[src/rtl/kd_node_ctrl.sv]
// k-d tree node controller: configures/sorts its subtree and checks child split ordering on its axis.
// Optional watchdog on child handshakes: define KD_NODE_TIMEOUT_EN.
module kd_node_ctrl #(
  parameter int DIM     = 2,
  parameter int COORD_W = 16,
  parameter int DEPTH_W = 4,
  parameter int CMD_W   = 3,
  parameter int TIMEOUT = 1023,
  localparam int DATA_W = DIM * COORD_W,
  localparam int AXIS_W = (DIM > 1) ? $clog2(DIM) : 1
) (
  input  logic               clk,
  input  logic               rst,
  input  logic [CMD_W-1:0]   command_from_top,
  input  logic [CMD_W-1:0]   command_from_left,
  input  logic [CMD_W-1:0]   command_from_right,
  input  logic [DATA_W-1:0]  data_from_top,
  input  logic [DATA_W-1:0]  data_from_left,
  input  logic [DATA_W-1:0]  data_from_right,
  output logic [CMD_W-1:0]   command_to_top,
  output logic [CMD_W-1:0]   command_to_left,
  output logic [CMD_W-1:0]   command_to_right,
  output logic [DATA_W-1:0]  data_to_top,
  output logic [DATA_W-1:0]  data_to_left,
  output logic [DATA_W-1:0]  data_to_right,
  output logic [DEPTH_W-1:0] depth,
  output logic [AXIS_W-1:0]  axis,
  output logic               is_leaf,
  output logic               order_ok,
  output logic               busy
);

  localparam logic [CMD_W-1:0] NOP        = CMD_W'(0);
  localparam logic [CMD_W-1:0] CONFIG     = CMD_W'(1);
  localparam logic [CMD_W-1:0] ACK        = CMD_W'(2);
  localparam logic [CMD_W-1:0] LOAD       = CMD_W'(3);
  localparam logic [CMD_W-1:0] START_SORT = CMD_W'(4);
  localparam logic [CMD_W-1:0] SORT_DONE  = CMD_W'(5);
  localparam logic [CMD_W-1:0] ERR        = CMD_W'(6);

  typedef enum logic [1:0] {IDLE, CFG_WAIT, READY, SORT_WAIT} state_t;

  function automatic logic [AXIS_W-1:0] axis_of(input logic [DEPTH_W-1:0] d);
    return AXIS_W'(int'(d) % DIM);
  endfunction

  function automatic logic [COORD_W-1:0] coord_at(input logic [DATA_W-1:0] p,
                                                  input logic [AXIS_W-1:0] a);
    return p[int'(a)*COORD_W +: COORD_W];
  endfunction

  state_t              state_q, state_d;
  logic [CMD_W-1:0]    cmd_top_q, cmd_top_d, cmd_left_q, cmd_left_d, cmd_right_q, cmd_right_d;
  logic [DATA_W-1:0]   dat_top_q, dat_top_d, dat_left_q, dat_left_d, dat_right_q, dat_right_d;
  logic [DATA_W-1:0]   point_q, point_d;
  logic [DEPTH_W-1:0]  depth_q, depth_d;
  logic [AXIS_W-1:0]   axis_q, axis_d;
  logic                leaf_q, leaf_d, order_q, order_d;
  logic                ack_l_q, ack_l_d, ack_r_q, ack_r_d;
  logic                done_l_q, done_l_d, done_r_q, done_r_d;
  logic [COORD_W-1:0]  lco_q, lco_d, rco_q, rco_d;

  logic [DEPTH_W-1:0]  cfg_depth, cfg_max, cfg_child_depth;
  logic [DATA_W-1:0]   cfg_child_data;
  logic [COORD_W-1:0]  own_coord;
  logic                take_cfg;

  assign cfg_depth       = data_from_top[DEPTH_W-1:0];
  assign cfg_max         = data_from_top[2*DEPTH_W-1:DEPTH_W];
  assign cfg_child_depth = cfg_depth + DEPTH_W'(1);
  assign own_coord       = coord_at(point_q, axis_q);
  assign take_cfg        = (state_q == IDLE || state_q == READY) && command_from_top == CONFIG;

  always_comb begin
    cfg_child_data = '0;
    cfg_child_data[DEPTH_W-1:0]         = cfg_child_depth;
    cfg_child_data[2*DEPTH_W-1:DEPTH_W] = cfg_max;
  end

`ifdef KD_NODE_TIMEOUT_EN
  localparam int WD_W = (TIMEOUT > 1) ? $clog2(TIMEOUT + 1) : 1;
  logic [WD_W-1:0] wd_q, wd_d;
`else
  logic [31:0] unused_timeout;
  assign unused_timeout = TIMEOUT ^ 32'(ERR);
`endif

  always_comb begin
    state_d     = state_q;
    depth_d     = depth_q;
    axis_d      = axis_q;
    leaf_d      = leaf_q;
    order_d     = order_q;
    point_d     = point_q;
    ack_l_d     = ack_l_q;
    ack_r_d     = ack_r_q;
    done_l_d    = done_l_q;
    done_r_d    = done_r_q;
    lco_d       = lco_q;
    rco_d       = rco_q;
    cmd_top_d   = NOP;
    cmd_left_d  = NOP;
    cmd_right_d = NOP;
    dat_top_d   = '0;
    dat_left_d  = '0;
    dat_right_d = '0;
    case (state_q)
      CFG_WAIT: begin
        if (command_from_left == ACK)  ack_l_d = 1'b1;
        if (command_from_right == ACK) ack_r_d = 1'b1;
        if (ack_l_d && ack_r_d) begin
          cmd_top_d = ACK;
          ack_l_d   = 1'b0;
          ack_r_d   = 1'b0;
          state_d   = READY;
        end
      end
      READY: begin
        if (command_from_top == LOAD) begin
          point_d = data_from_top;
        end else if (command_from_top == START_SORT) begin
          if (leaf_q) begin
            cmd_top_d = SORT_DONE;
            dat_top_d = point_q;
            order_d   = 1'b1;
          end else begin
            cmd_left_d  = START_SORT;
            cmd_right_d = START_SORT;
            dat_left_d  = data_from_top;
            dat_right_d = data_from_top;
            state_d     = SORT_WAIT;
          end
        end
      end
      SORT_WAIT: begin
        // Only the first SORT_DONE from each child is kept.
        if (command_from_left == SORT_DONE && !done_l_q) begin
          done_l_d = 1'b1;
          lco_d    = coord_at(data_from_left, axis_q);
        end
        if (command_from_right == SORT_DONE && !done_r_q) begin
          done_r_d = 1'b1;
          rco_d    = coord_at(data_from_right, axis_q);
        end
        if (done_l_d && done_r_d) begin
          order_d   = (lco_d <= own_coord) && (rco_d >= own_coord);
          cmd_top_d = SORT_DONE;
          dat_top_d = point_q;
          done_l_d  = 1'b0;
          done_r_d  = 1'b0;
          state_d   = READY;
        end
      end
      default: ;
    endcase
    if (take_cfg) begin
      depth_d  = cfg_depth;
      axis_d   = axis_of(cfg_depth);
      leaf_d   = (cfg_depth == cfg_max);
      ack_l_d  = 1'b0;
      ack_r_d  = 1'b0;
      done_l_d = 1'b0;
      done_r_d = 1'b0;
      if (cfg_depth == cfg_max) begin
        cmd_top_d = ACK;
        state_d   = READY;
      end else begin
        cmd_left_d  = CONFIG;
        cmd_right_d = CONFIG;
        dat_left_d  = cfg_child_data;
        dat_right_d = cfg_child_data;
        state_d     = CFG_WAIT;
      end
    end
`ifdef KD_NODE_TIMEOUT_EN
    wd_d = wd_q;
    if (state_q == CFG_WAIT || state_q == SORT_WAIT) begin
      wd_d = wd_q + WD_W'(1);
      // A stalled or failing child aborts the whole wait back to IDLE.
      if (wd_q == WD_W'(TIMEOUT - 1) || command_from_left == ERR || command_from_right == ERR) begin
        cmd_top_d = ERR;
        dat_top_d = '0;
        ack_l_d   = 1'b0;
        ack_r_d   = 1'b0;
        done_l_d  = 1'b0;
        done_r_d  = 1'b0;
        state_d   = IDLE;
      end
    end
    if (state_d != state_q) wd_d = '0;
`endif
  end

  always_ff @(posedge clk) begin
    if (rst) begin
      state_q     <= IDLE;
      cmd_top_q   <= NOP;
      cmd_left_q  <= NOP;
      cmd_right_q <= NOP;
      dat_top_q   <= '0;
      dat_left_q  <= '0;
      dat_right_q <= '0;
      point_q     <= '0;
      depth_q     <= '0;
      axis_q      <= '0;
      leaf_q      <= 1'b0;
      order_q     <= 1'b0;
      ack_l_q     <= 1'b0;
      ack_r_q     <= 1'b0;
      done_l_q    <= 1'b0;
      done_r_q    <= 1'b0;
      lco_q       <= '0;
      rco_q       <= '0;
`ifdef KD_NODE_TIMEOUT_EN
      wd_q        <= '0;
`endif
    end else begin
      state_q     <= state_d;
      cmd_top_q   <= cmd_top_d;
      cmd_left_q  <= cmd_left_d;
      cmd_right_q <= cmd_right_d;
      dat_top_q   <= dat_top_d;
      dat_left_q  <= dat_left_d;
      dat_right_q <= dat_right_d;
      point_q     <= point_d;
      depth_q     <= depth_d;
      axis_q      <= axis_d;
      leaf_q      <= leaf_d;
      order_q     <= order_d;
      ack_l_q     <= ack_l_d;
      ack_r_q     <= ack_r_d;
      done_l_q    <= done_l_d;
      done_r_q    <= done_r_d;
      lco_q       <= lco_d;
      rco_q       <= rco_d;
`ifdef KD_NODE_TIMEOUT_EN
      wd_q        <= wd_d;
`endif
    end
  end

  assign command_to_top   = cmd_top_q;
  assign command_to_left  = cmd_left_q;
  assign command_to_right = cmd_right_q;
  assign data_to_top      = dat_top_q;
  assign data_to_left     = dat_left_q;
  assign data_to_right    = dat_right_q;
  assign depth            = depth_q;
  assign axis             = axis_q;
  assign is_leaf          = leaf_q;
  assign order_ok         = order_q;
  assign busy             = (state_q == CFG_WAIT) || (state_q == SORT_WAIT);

endmodule

[config.mk]
export PLATFORM = asap7
export DESIGN_NAME = kd_node_ctrl
export DESIGN_NICKNAME = d
export VERILOG_FILES = /design/src/rtl/kd_node_ctrl.sv
export SDC_FILE = /design/constraint.sdc
export NUM_CORES = 1
export LEC_CHECK = 0
export BUFFER_PORTS_ARGS = -buffer_cell BUFx2_ASAP7_75t_R
export CORE_UTILIZATION = 41
export CORNER = TC
export CTS_CLUSTER_DIAMETER = 5
export CTS_CLUSTER_SIZE = 14
export DETAILED_ROUTE_END_ITERATION = 8
export GPL_TIMING_DRIVEN = 1
export PLACE_DENSITY = 0.68
export RECOVER_POWER = 50
export SLEW_MARGIN = 0
export SYNTH_ARGS = -nofsm -noshare
export SYNTH_HDL_FRONTEND = slang
export SYNTH_SLANG_ARGS = --single-unit
[constraint.sdc]
# times in ps, capacitances in fF
create_clock -name clk -period 360 [get_ports clk]
set_clock_uncertainty 15 [all_clocks]
set_input_delay 0 -clock clk [delete_from_list [all_inputs] [get_ports clk]]
set_output_delay 0 -clock clk [all_outputs]
set_load 1 [all_outputs]
Word level (Yosys, flattened, before mapping)

Index checks and enable logic that the tools add are counted.

Bits in registers: 147
Bits of input ports: 107
Output and inout bits: 113
Logic and storage cells: 113

$add $sub $neg: 1
$lt $le $gt $ge: 2
Equal/unequal tests: 20
Shift operators: 3
Multiplexer cells: 54
Reduce and logical (&&, ||, !) cells: 17

Operators by type and width:

| cell                | number |
|---|---|
| $mux 32             | 10 |
| $shiftx 32x6->16    | 3 |
| $mux 16             | 4 |
| $pmux 32 s2         | 1 |
| $mux 3              | 12 |
| $ge 16x16->1        | 1 |
| $le 16x16->1        | 1 |
| $mux 1              | 16 |
| $mux 2              | 8 |
| $ne 3x3->1 const B  | 4 |
| $eq 3x2->1 const B  | 3 |
| $eq 3x3->1 const B  | 3 |
| $pmux 3 s3          | 1 |
| $logic_and 1x1->1   | 6 |
| $ne 2x2->1 const B  | 3 |
| $pmux 2 s3          | 1 |
| $reduce_and 6->1    | 1 |
| $reduce_and 5->1    | 1 |
| $add 4x1->4 const B | 1 |
| $eq 2x2->1 const B  | 2 |
| $eq 4x4->1          | 1 |
| $reduce_bool 4->1   | 1 |
| $eq 3x1->1 const B  | 1 |
| $ne 3x2->1 const B  | 1 |
| 9 further kinds     | 11 |

Logic depth before layout (Yosys ltp)

Gate-level depths: netlist of run 1.

Word-level depth: 9
Depth in mapped cells: 12
Gate-level depth less buffers: 9

Worst setup path before layout of run 1

Ideal clock, no wire load.

Path kind: flip-flop to flip-flop
Start: register done_l_q
End: register order_q (netlist: order_ok)
Arrival time: 354.2 ps
Required time: 338.7 ps
Path slack: -15.5 ps
Cell stages (with the launch flop): 10
Period minus slack after synthesis: 375.5 ps
Path through: DFFHQNx1 > NAND2x2 > OR3x2 > BUFx6f > AO21x2 > XNOR2x1 > OR5x2 > OA21x2 > OA222x2 > OA221x2

Cells in the longest elaborated chain, start to end: 8
Elaborated cells on any way between the ends: 13

Ends and longest elaborated chain:

| item                     | line | text |
|---|---|---|
| start: declaration       | 60   | `logic done_l_q, done_l_d, done_r_q, done_r_d;` |
| start signal: assignment | 232  | `done_l_q <= done_l_d;` |
| $logic_not 1->1          | 137  | `if (command_from_left == SORT_DONE && !done_l_q) begin` |
| $logic_and 1x1->1        | 137  |  |
| $mux 16                  | 137  |  |
| $mux 16                  | 107  | `case (state_q)` |
| $le 16x16->1             | 146  | `order_d = (lco_d <= own_coord) && (rco_d >= own_coord);` |
| $logic_and 1x1->1        | 146  |  |
| $mux 1                   | 145  | `if (done_l_d && done_r_d) begin` |
| $pmux 1 s2               | 107  |  |
| end signal: assignment   | 229  | `order_q <= order_d;` |
| end: declaration         | 58   | `logic leaf_q, leaf_d, order_q, order_d;` |

Parallel ways exist; a longest one is shown, timed or not. The select of a mux whose other input is x is not followed.
A chain may end at the register's enable or synchronous reset.

==> reports/qor.txt, run 1 <==
status: finished with violations
failing checks: setup timing
most frequently used flop master after synthesis: DFFHQNx1
CTS H-Tree Depth: 4
Post-Synthesis Cells: 871
fraction of layout cells with a size suffix above 1: 60.8%
Startpoint Class: flip-flop
reg2reg start: depth[0]
RSZ-0062 raised after global routing: true
CTS sink cnt: 144
hold path depth: 6
clock tree buffer depth: 2
fin crit share: 106%
fin crit period: 381 ps
ANT cells: 0
final instance area: 154 µm²
area share of the largest cell type after synthesis: 38.9%
Via density: 6.19
CTS Root Cell: BUFx4
HPWL after DPL: 1.94 mm
HP Class: in -> reg
vias: 9278
Final Max Tran Viols: 0
DR pass1 iterations: 4
Syn Area/Cell: 0.124 µm²
setup slack after layout: -20.8 ps
synth top area cells: DFFHQNx1 (39%), OA211x2 (11%), NAND2x1 (8.3%)
Crit Path Max Fanout: 6
Synth-to-Final Area Change: 42.3%
library cells used by synthesis: 44
vias in the first global route: 8946
Synth warnings: 1
Residual DRC: 0
Max Freq: 2630 MHz
area leader, netlist: DFFHQNx1
Mapped Area: 108 µm²
VDD IR max: 3530 µV
first-pass GRT wire length: 4.38 mm
initial drt markers: 214
Hold Crit Start: data_from_left[3]
Placed Instance Area: 128 µm²
Clock transition at path regs: 17 ps
sequential area share after synthesis: 38.9%
CP required: 424 ps
average routed wire per standard cell: 1.91 µm
Static Leakage: 162 nW
Congestion Overflow GR: 0
Die ar.: 332 µm²
Final Hold Violating Endpoints: 0
routability cong.: 0.575
num rows: 59
Starting Density: 41.9%
FFs w/ async S/R, synth: 0%
worst skew pair latency: 89 ps
transition time at the pin with the least slew margin: 119 ps
R2R depth: 10
antenna viol nets, final: 0
number of synthesized register bits: 144
WL final: 2.86 mm
# setup viols final: 1
TritonCTS buffer count: 17
GRT Total Usage: 10.4%
port bufs: 217
Power Density: 7630 mW/mm²
Worst Setup End Kind: flip-flop
Max-Cap Viols: 0
core area: 257 µm²
hold slack: 1.83 ps
crit path DAT: 444 ps
Setup Crit Path Kind: reg -> reg
Die Wd: 18.2 µm
Ports: 220
fin nets: 1475
pin count of the biggest net entering global routing: 46
max_slew headroom: 62.9%
CTS tree: built
launch point of the worst path: depth[0]
chip height: 18.2 µm
state kept, by name (all words and copies together) (netlist names):
name	count
ack_r_q	1
rco_q	16
depth	4
lco_q	16
ack_l_q	1
order_ok	1
done_r_q	1
data_to_top	32
data_to_right	32
command_to_right	2
done_l_q	1
point_q	32
is_leaf	1
state_q	2
command_to_top	2
cell families (layout without fill, tap and decap cells):
group	Yosys count	in the layout	synth area share (%)
XOR/XNOR	28	28	4.23
AO/OA/AOI/OAI	194	194	21.2
buffers and inverters	233	742	12.6
adder cells (fa/ha/maj)	15	15	1.82
other	1	2	0.0406
AND/OR/NAND/NOR	256	256	21.2
flip-flops	144	144	38.9
path summary, 6_finish.rpt:
check	end	slack (ps)
setup / recovery	order_ok	-21
hold / removal	lco_q[3]	2
setup reg to reg	order_ok	-21
hold reg to reg	data_to_top[30]	41
layout make-up:
cell class              count  area, µm²
clock buffers              21       4.20
clock inverters            11       1.53
fillers                  1264        104
inverters                 147       6.66
multi-input cells         493       52.4
flip-flops and latches    144       42.0
well taps                 118       3.44
tie cells                   2     0.0875
repair buffers            561       43.0
repair inverters            2      0.233
where the power goes:
part	switching, W	total [W]	internal, W
Combinational	0.0000882	0.000214	0.000125
Sequential	0.00000415	0.000487	0.000483
Clock	0.000210	0.000470	0.000259
Total	0.000303	0.00117	0.000868
layer usage:
layer	up-vias	track usage [%]	routed length [µm]	part of all wire [%]
M7	-	0	0	0
M6	0	0	0	0
M5	0	3.13	134	4.7
M4	149	3.04	264	9.2
M3	525	21.4	1390	49
M2	4839	22.9	1070	37
M1	3765	-	-	-
per-stage QoR:
stage	util [%]	power, W	setup WS [ps]	std cells	setup TNS (ps)
2_1_floorplan	-	0.000620	-15.0	872	-15.0
3_3_place_gp	49.8	0.000672	-10.3	1201	-10.3
3_5_place_dp	49.8	0.000673	-14.3	1201	-14.3
4_1_cts	59.2	0.00117	-19.1	1482	-19.1
5_1_grt	59.7	0.00120	-26.7	1499	-26.7
6_report	59.7	0.00117	-20.8	1499	-20.8
timing repair:
| action | CTS | global route |
|---|---|---|
| pin swaps | 1 | 0 |
| setup buffers | 0 | 1 |
| endpoints found under the hold margin | 136 | 13 |
| gates resized for setup | 5 | 2 |
| endpoints found under the setup margin | 1 | 1 |
| gates cloned | 1 | 1 |
| hold buffers | 248 | 15 |
synth_stat cells, types with 4 or more instances:
cell        n
AND2x2     60
AND3x1      6
AND4x1      5
AO21x1     36
AOI21x1    22
BUFx2      76
BUFx6f      6
DFFHQNx1  144
INVx1     145
MAJx2      15
NAND2x1   102
NOR2x1     37
OA211x2    98
OA21x2      4
OA31x2      8
OAI21x1    11
OR2x2      19
OR3x1      11
OR4x1       6
XNOR2x1     5
XNOR2x2    17
XOR2x2      6
cells in the final DEF (no fill, tap or decap), drive strengths merged, types with 20 or more instances in the layout:
| master | netlist | routed |
|---|---|---|
| XNOR2 | 22 | 22 |
| AND2 | 60 | 60 |
| OR2 | 20 | 20 |
| BUF | 86 | 582 |
| NAND2 | 103 | 103 |
| INV | 147 | 158 |
| DFFHQN | 144 | 144 |
| AO21 | 39 | 39 |
| OA211 | 98 | 98 |
| AOI21 | 22 | 22 |
| NOR2 | 37 | 37 |
worst max-delay path: stages, from the launching register on:
cell and delay [ps]:
DFFHQNx1 58, BUFx6f 30, BUFx4f 27, OR2x2 25, OAI21x1 10, AO21x1 26, XNOR2x2 38, OR5x2 54
OA21x2 25, OA222x2 32, OA221x2 31
Power figures use the tool's default switching activity.
==> run 2: changes to the inputs <==
Settings changed: CORE_UTILIZATION 41 to 28, PLACE_DENSITY 0.68 to 0.48.
==> run 2 against run 1 <==
Net effect:
- the run still ends with setup timing unresolved
- global-route usage is 2.5 points lower
- fmax shrank 3.1%
- flip-flop and latch count did not move
- largest cell class unchanged
- non-clock buffer count up 13
- highest routed layer unchanged
==> reports/qor.txt, run 2 (synthesis gave the netlist of run 1 again) <==
vias: 9089 (-2.0%)
first-pass GRT wire length: 4.53 mm (+3.5%)
crit path DAT: 456 ps (+12 ps)
R2R depth: 9 (-1)
Finished Layout Cells: 1539 (+2.7%)
vias in the first global route: 8771 (-2.0%)
Crit Path Max Fanout: 8 (+2)
chip height: 21.6 µm (+19%)
multi-input logic area: 52.6 µm² (+0.47%)
Setup Crit Path Kind: reg -> reg
Max stage delay on crit path: 58 ps (about the same)
WL final: 3.06 mm (+7.0%)
storage element area: 42.0 µm² (about the same)
HPWL after DPL: 2.14 mm (+11%)
Max-Cap Viols: 0 (unchanged)
Final Max Tran Viols: 0 (unchanged)
num rows: 72 (+22%)
CTS sink cnt: 144 (unchanged)
VDD IR max: 3000 µV (-15%)
max_slew headroom: 68.6% (+5.7 points)
antenna viol nets, final: 0 (unchanged)
DR pass1 iterations: 4 (unchanged)
Clock transition at path regs: 18 ps (about the same)
Max Freq: 2550 MHz (-3.1%)
Power Density: 7620 mW/mm² (about the same)
slowest CP cell: DFFHQNx1
Levels on crit path: 9 (-1)
Final Hold Violating Endpoints: 0 (unchanged)
HP Class: in -> reg
fraction of layout cells with a size suffix above 1: 61.5% (+0.68 points)
transition time at the pin with the least slew margin: 101 ps (-18.3 ps)
final instance area: 156 µm² (+1.9%)
crit-path cells: BUFx10, BUFx4, AND2x2, AOI21x1, XNOR2x2, OR5x2, OA21x2, OA222x2, OA221x2
Top delay family on crit path: compound AO/OA/AOI/OAI gates
Die Wd: 21.6 µm (+19%)
fin nets: 1489 (+0.95%)
most common cell after layout, fill and taps aside: BUFx2
failing checks: setup timing
Congestion Overflow GR: 0 (unchanged)
routability cong.: 0.554 (-3.7%)
R2R setup slack: -33 ps (-12 ps)
Critical path buffers and inverters: 2 (unchanged)
Residual DRC: 0 (unchanged)
average routed wire per standard cell: 1.99 µm (+4.2%)
setup slack after layout: -32.8 ps (-12.1 ps)
fin crit share: 109% (+3.4 points)
RSZ-0062 raised after global routing: true
fin crit period: 393 ps (+12.1 ps)
DP Cell Count: 1221 (+1.7%)
pin count of the biggest net entering global routing: 69 (+50%)
Placed Instance Area: 128 µm² (+0.14%)
CTS tree: built
status: finished with violations
worst skew pair latency: 86 ps (-2 ps)
Starting Density: 28.4% (-14 points)
Ports: 220 (unchanged)
Worst Setup End Kind: flip-flop
ANT cells: 0 (unchanged)
Via density: 5.91 (-4.6%)
GRT Total Usage: 7.86% (-2.5 points)
filler instances: 1953 (+55%)
commonest non-fill, non-tap cells in the layout: BUFx2 (494), INVx1 (144), DFFHQNx1 (143), NAND2x1 (99), OA211x2 (98)
initial drt markers: 200 (-6.5%)
Static Leakage: 165 nW (+1.7%)
clock tree buffer depth: 2 (unchanged)
CP required: 424 ps (about the same)
Die ar.: 468 µm² (+41%)
# setup viols final: 1 (unchanged)
hold path depth: 7 (+1)
Synth-to-Final Area Change: 45.1%
core area: 380 µm² (+48%)
hold slack: 5.10 ps (+3.28 ps)
port bufs: 217 (unchanged)
CTS Root Cell: BUFx4
Startpoint Class: flip-flop
TritonCTS buffer count: 17 (unchanged)
CTS H-Tree Depth: 4 (unchanged)
[run 2: final cells by class]
type | instances | area share (%)
clock buffer | 20 | 2.64
clock inverter | 12 | 1.42
inverter | 147 | 4.25
multi-input combinational | 494 | 33.6
sequential | 144 | 26.8
tap | 144 | 2.68
tie | 2 | 0.0559
timing repair buffer | 574 | 28.3
timing repair inverter | 2 | 0.196
[run 2: per-layer routing]
metal,up-vias,share of wire (%),global-route usage (%),routed length (µm)
M5,0,5.0,2.69,154
M4,133,6.8,2.22,207
M2,4754,41,17.5,1260
M7,-,0,0,0
M3,408,47,15.9,1440
M6,0,0,0,0
M1,3794,-,-,-
[run 2: worst paths after layout]
check / endpoint / startpoint
hold reg to reg: data_to_top[10] / point_q[10]
hold / removal: rco_q[8] / data_from_right[24]
setup / recovery: order_ok / depth[0]
setup reg to reg: order_ok / depth[0]
[run 2: worst min-delay path, cell delays in order]
cell and delay [ps]:
BUFx2 15, NAND2x1 8, OA211x2 22, AO21x1 18, BUFx2 19, NAND2x1 6, OA211x2 32
[run 2: what timing repair did]
item / 4_1_cts / 5_1_grt
resized for setup: 5 / 17
setup buffers: 0 / 6
endpoints found under the setup margin: 1 / 9
pin swaps: 1 / 4
hold endpoints to repair: 134 / 17
hold buffers: 253 / 24
gates cloned: 1 / 3
[run 2: metrics by stage]
step / total power [W] / utilization, % / setup slack [ps] / TNS (ps)
global route: 0.00123 / 41.2 / -39.7 / -45.1
CTS: 0.00119 / 40.4 / -25.4 / -25.4
global placement: 0.000676 / 33.8 / -23.1 / -23.1
floorplan: 0.000620 / - / -15.0 / -15.0
finish: 0.00119 / 41.2 / -32.8 / -32.8
detailed placement: 0.000676 / 33.8 / -24.6 / -24.6
[run 2: report_power, final]
| part | switching (W) | internal, W |
|---|---|---|
| combinational | 0.0000907 | 0.000129 |
| sequential | 0.00000445 | 0.000482 |
| clock | 0.000225 | 0.000262 |
==> run 3: changes to the inputs <==
Settings changed: SETUP_SLACK_MARGIN set to 30.0.
==> run 3 against run 2 <==
Net effect:
- the flow still finishes with violations (setup timing)
- register-to-register slack improved by 9.7 ps
- sequential power about the same
- worst setup slack improved by 9.7 ps
- hold slack got worse by 0.89 ps
- die area unchanged
- combinational power decreased by 2%
- sequential share of layout area decreased by 0.21 points
- via count increased by 0.20%
- critical path depth increased by 1
- final cell count decreased by 0.19%
- final area increased by 0.75%
- clock power increased by 0.8%
==> reports/qor.txt, run 3 (synthesis gave the netlist of run 1 again) <==
status: finished with violations
failing checks: setup timing
HP Class: in -> reg
clock tree buffer depth: 2 (unchanged)
Clock transition at path regs: 16 ps (-2 ps)
Clk network pwr share: 41.1% (+0.3 points)
Switching Share: 24.8% (-2.0 points)
Critical path buffers and inverters: 2 (unchanged)
Ports: 220 (unchanged)
Psw: 0.000296 W (-7.4%)
Die ar.: 468 µm² (unchanged)
reg2reg start: depth[0]
Via density: 5.93 (+0.39%)
DP Cell Count: 1222 (+0.082%)
filler instances: 1926 (-1.4%)
initial drt markers: 194 (-3.0%)
most used cell, CP: MAJx2
pin count of the biggest net entering global routing: 65 (-5.8%)
multi-input logic area: 54.1 µm² (+2.8%)
CTS H-Tree Depth: 4 (unchanged)
Internal: 0.000898 W (+2.9%)
fin nets: 1486 (-0.20%)
Hold Crit Start: rst
final core occ: 41.5% (+0.31 points)
Congestion Overflow GR: 0 (unchanged)
TritonCTS buffer count: 17 (unchanged)
Static Leakage: 167 nW (+1.4%)
most common cell after layout, fill and taps aside: BUFx2
worst skew pair latency: 86 ps (about the same)
Setup Crit Path Kind: reg -> reg
DR pass1 iterations: 4 (unchanged)
fin crit share: 106% (-2.7 points)
vias in the first global route: 8797 (+0.30%)
ANT cells: 0 (unchanged)
RSZ-0062 raised after global routing: true
sequential group share of total power: 40.9% (about the same)
slowest CP cell: DFFHQNx1
CP required: 424 ps (about the same)
Finished Layout Cells: 1536 (-0.19%)
Power Density: 7580 mW/mm² (-0.61%)
setup slack after layout: -23.2 ps (+9.67 ps)
Max Freq: 2610 MHz (+2.5%)
GRT Total Usage: 7.89% (+0.031 points)
average routed wire per standard cell: 2.01 µm (+1.5%)
CTS sink cnt: 144 (unchanged)
Final Max Tran Viols: 0 (unchanged)
vias: 9107 (+0.20%)
storage element area: 42.0 µm² (about the same)
hold slack: 4.21 ps (-0.895 ps)
antenna viol nets, final: 0 (unchanged)
VDD IR max: 2650 µV (-11%)
fin crit period: 383 ps (-9.66 ps)
combinational power share: 18.0% (-0.4 points)
Synth-to-Final Area Change: 46.1%
# setup viols final: 1 (unchanged)
Die Wd: 21.6 µm (unchanged)
Residual DRC: 0 (unchanged)
Starting Density: 28.4% (unchanged)
routability cong.: 0.547 (-1.2%)
Final Hold Violating Endpoints: 0 (unchanged)
Max stage delay on crit path: 53 ps (-5 ps)
launch point of the worst path: depth[0]
commonest non-fill, non-tap cells in the layout: BUFx2 (488), DFFHQNx1 (144), INVx1 (143), NAND2x1 (102), OA211x2 (98)
core area: 380 µm² (unchanged)
Max-Cap Viols: 0 (unchanged)
WL final: 3.10 mm (+1.3%)
CTS tree: built
crit path DAT: 447 ps (-9 ps)
max_slew headroom: 48.9% (-20 points)
port bufs: 217 (unchanged)
Top delay family on crit path: compound AO/OA/AOI/OAI gates
first-pass GRT wire length: 4.54 mm (+0.20%)
Startpoint Class: flip-flop
CTS Root Cell: BUFx4
crit-path cells: BUFx6f, BUFx3, AND2x2, AO21x2, OA211x2, MAJx2, MAJx2, MAJx2, OR3x1, OA221x2
HPWL after DPL: 2.21 mm (+3.1%)
num rows: 72 (unchanged)
Crit Path Max Fanout: 13 (+5)
transition time at the pin with the least slew margin: 164 ps (+63.1 ps)
Worst Setup End Kind: flip-flop
chip height: 21.6 µm (unchanged)
fraction of layout cells with a size suffix above 1: 63.1% (+1.6 points)
Post-Place Worst Slack: -19.3 ps (+5.33 ps)
[run 3: cell count changes in the layout (fill, tap and decap cells not counted), sizes merged]
cell     change
AND4         -1
INV          -2
BUF          +2
OR3          +1
CKINVDC      -3
[run 3: worst paths after layout]
kind	slack [ps]	cells past startpoint	endpoint
min reg2reg	43	1	data_to_top[9]
max	-23	10	order_ok
min	4	7	state_q[0]
max reg2reg	-23	10	order_ok
[run 3: through the flow]
step | instance area, µm² | TNS (ps) | total power [W]
after floorplan | 108 | -15.0 | 0.000620
after CTS | 153 | -21.1 | 0.00120
after global routing | 158 | -31.7 | 0.00123
after detailed placement | 128 | -19.3 | 0.000675
after global placement | 128 | -17.9 | 0.000675
final | 158 | -23.2 | 0.00119
[run 3: timing repair]
action | CTS | global route
cloned | 1 | 5
hold buffers | 252 | 16
endpoints found under the hold margin | 139 | 11
resized for setup | 3 | 46
setup endpoints to repair | 34 | 34
setup buffers | 2 | 6
pin swaps | 5 | 3
[run 3: final cells by class]
cell class | instances | area share, %
Tap cell | 144 | 2.66
Timing Repair inverter | 1 | 0.0740
Multi-Input combinational cell | 494 | 34.3
Clock inverter | 8 | 0.610
Clock buffer | 24 | 3.06
Timing Repair Buffer | 572 | 28.3
Inverter | 147 | 4.24
Sequential cell | 144 | 26.6
Tie cell | 2 | 0.0555
[run 3: worst reg2reg max path: stages, from the launching register on]
cell and delay [ps]:
DFFHQNx1 53, BUFx6f 30, BUFx3 32, AND2x2 26, AO21x2 30, OA211x2 39, MAJx2 29, MAJx2 28
MAJx2 27, OR3x1 31, OA221x2 37
[run 3: power groups by stage]
stage | Combinational (W) | Clock, W | Sequential (W)
after global placement | 0.000171 | 0 | 0.000504
after floorplan | 0.000118 | 0 | 0.000502
after global routing | 0.000225 | 0.000517 | 0.000487
after detailed placement | 0.000171 | 0 | 0.000504
after CTS | 0.000211 | 0.000500 | 0.000488
final | 0.000215 | 0.000491 | 0.000488
[run 3: layer usage]
metal	part of all wire, %	vias up	global-route usage (%)	wire length (µm)
M5	4.1	0	2.18	126
M1	-	3789	-	-
M6	0	0	0	0
M4	7.0	130	2.47	217
M2	42	4798	17.9	1300
M3	47	390	15.9	1450
M7	0	-	0	0
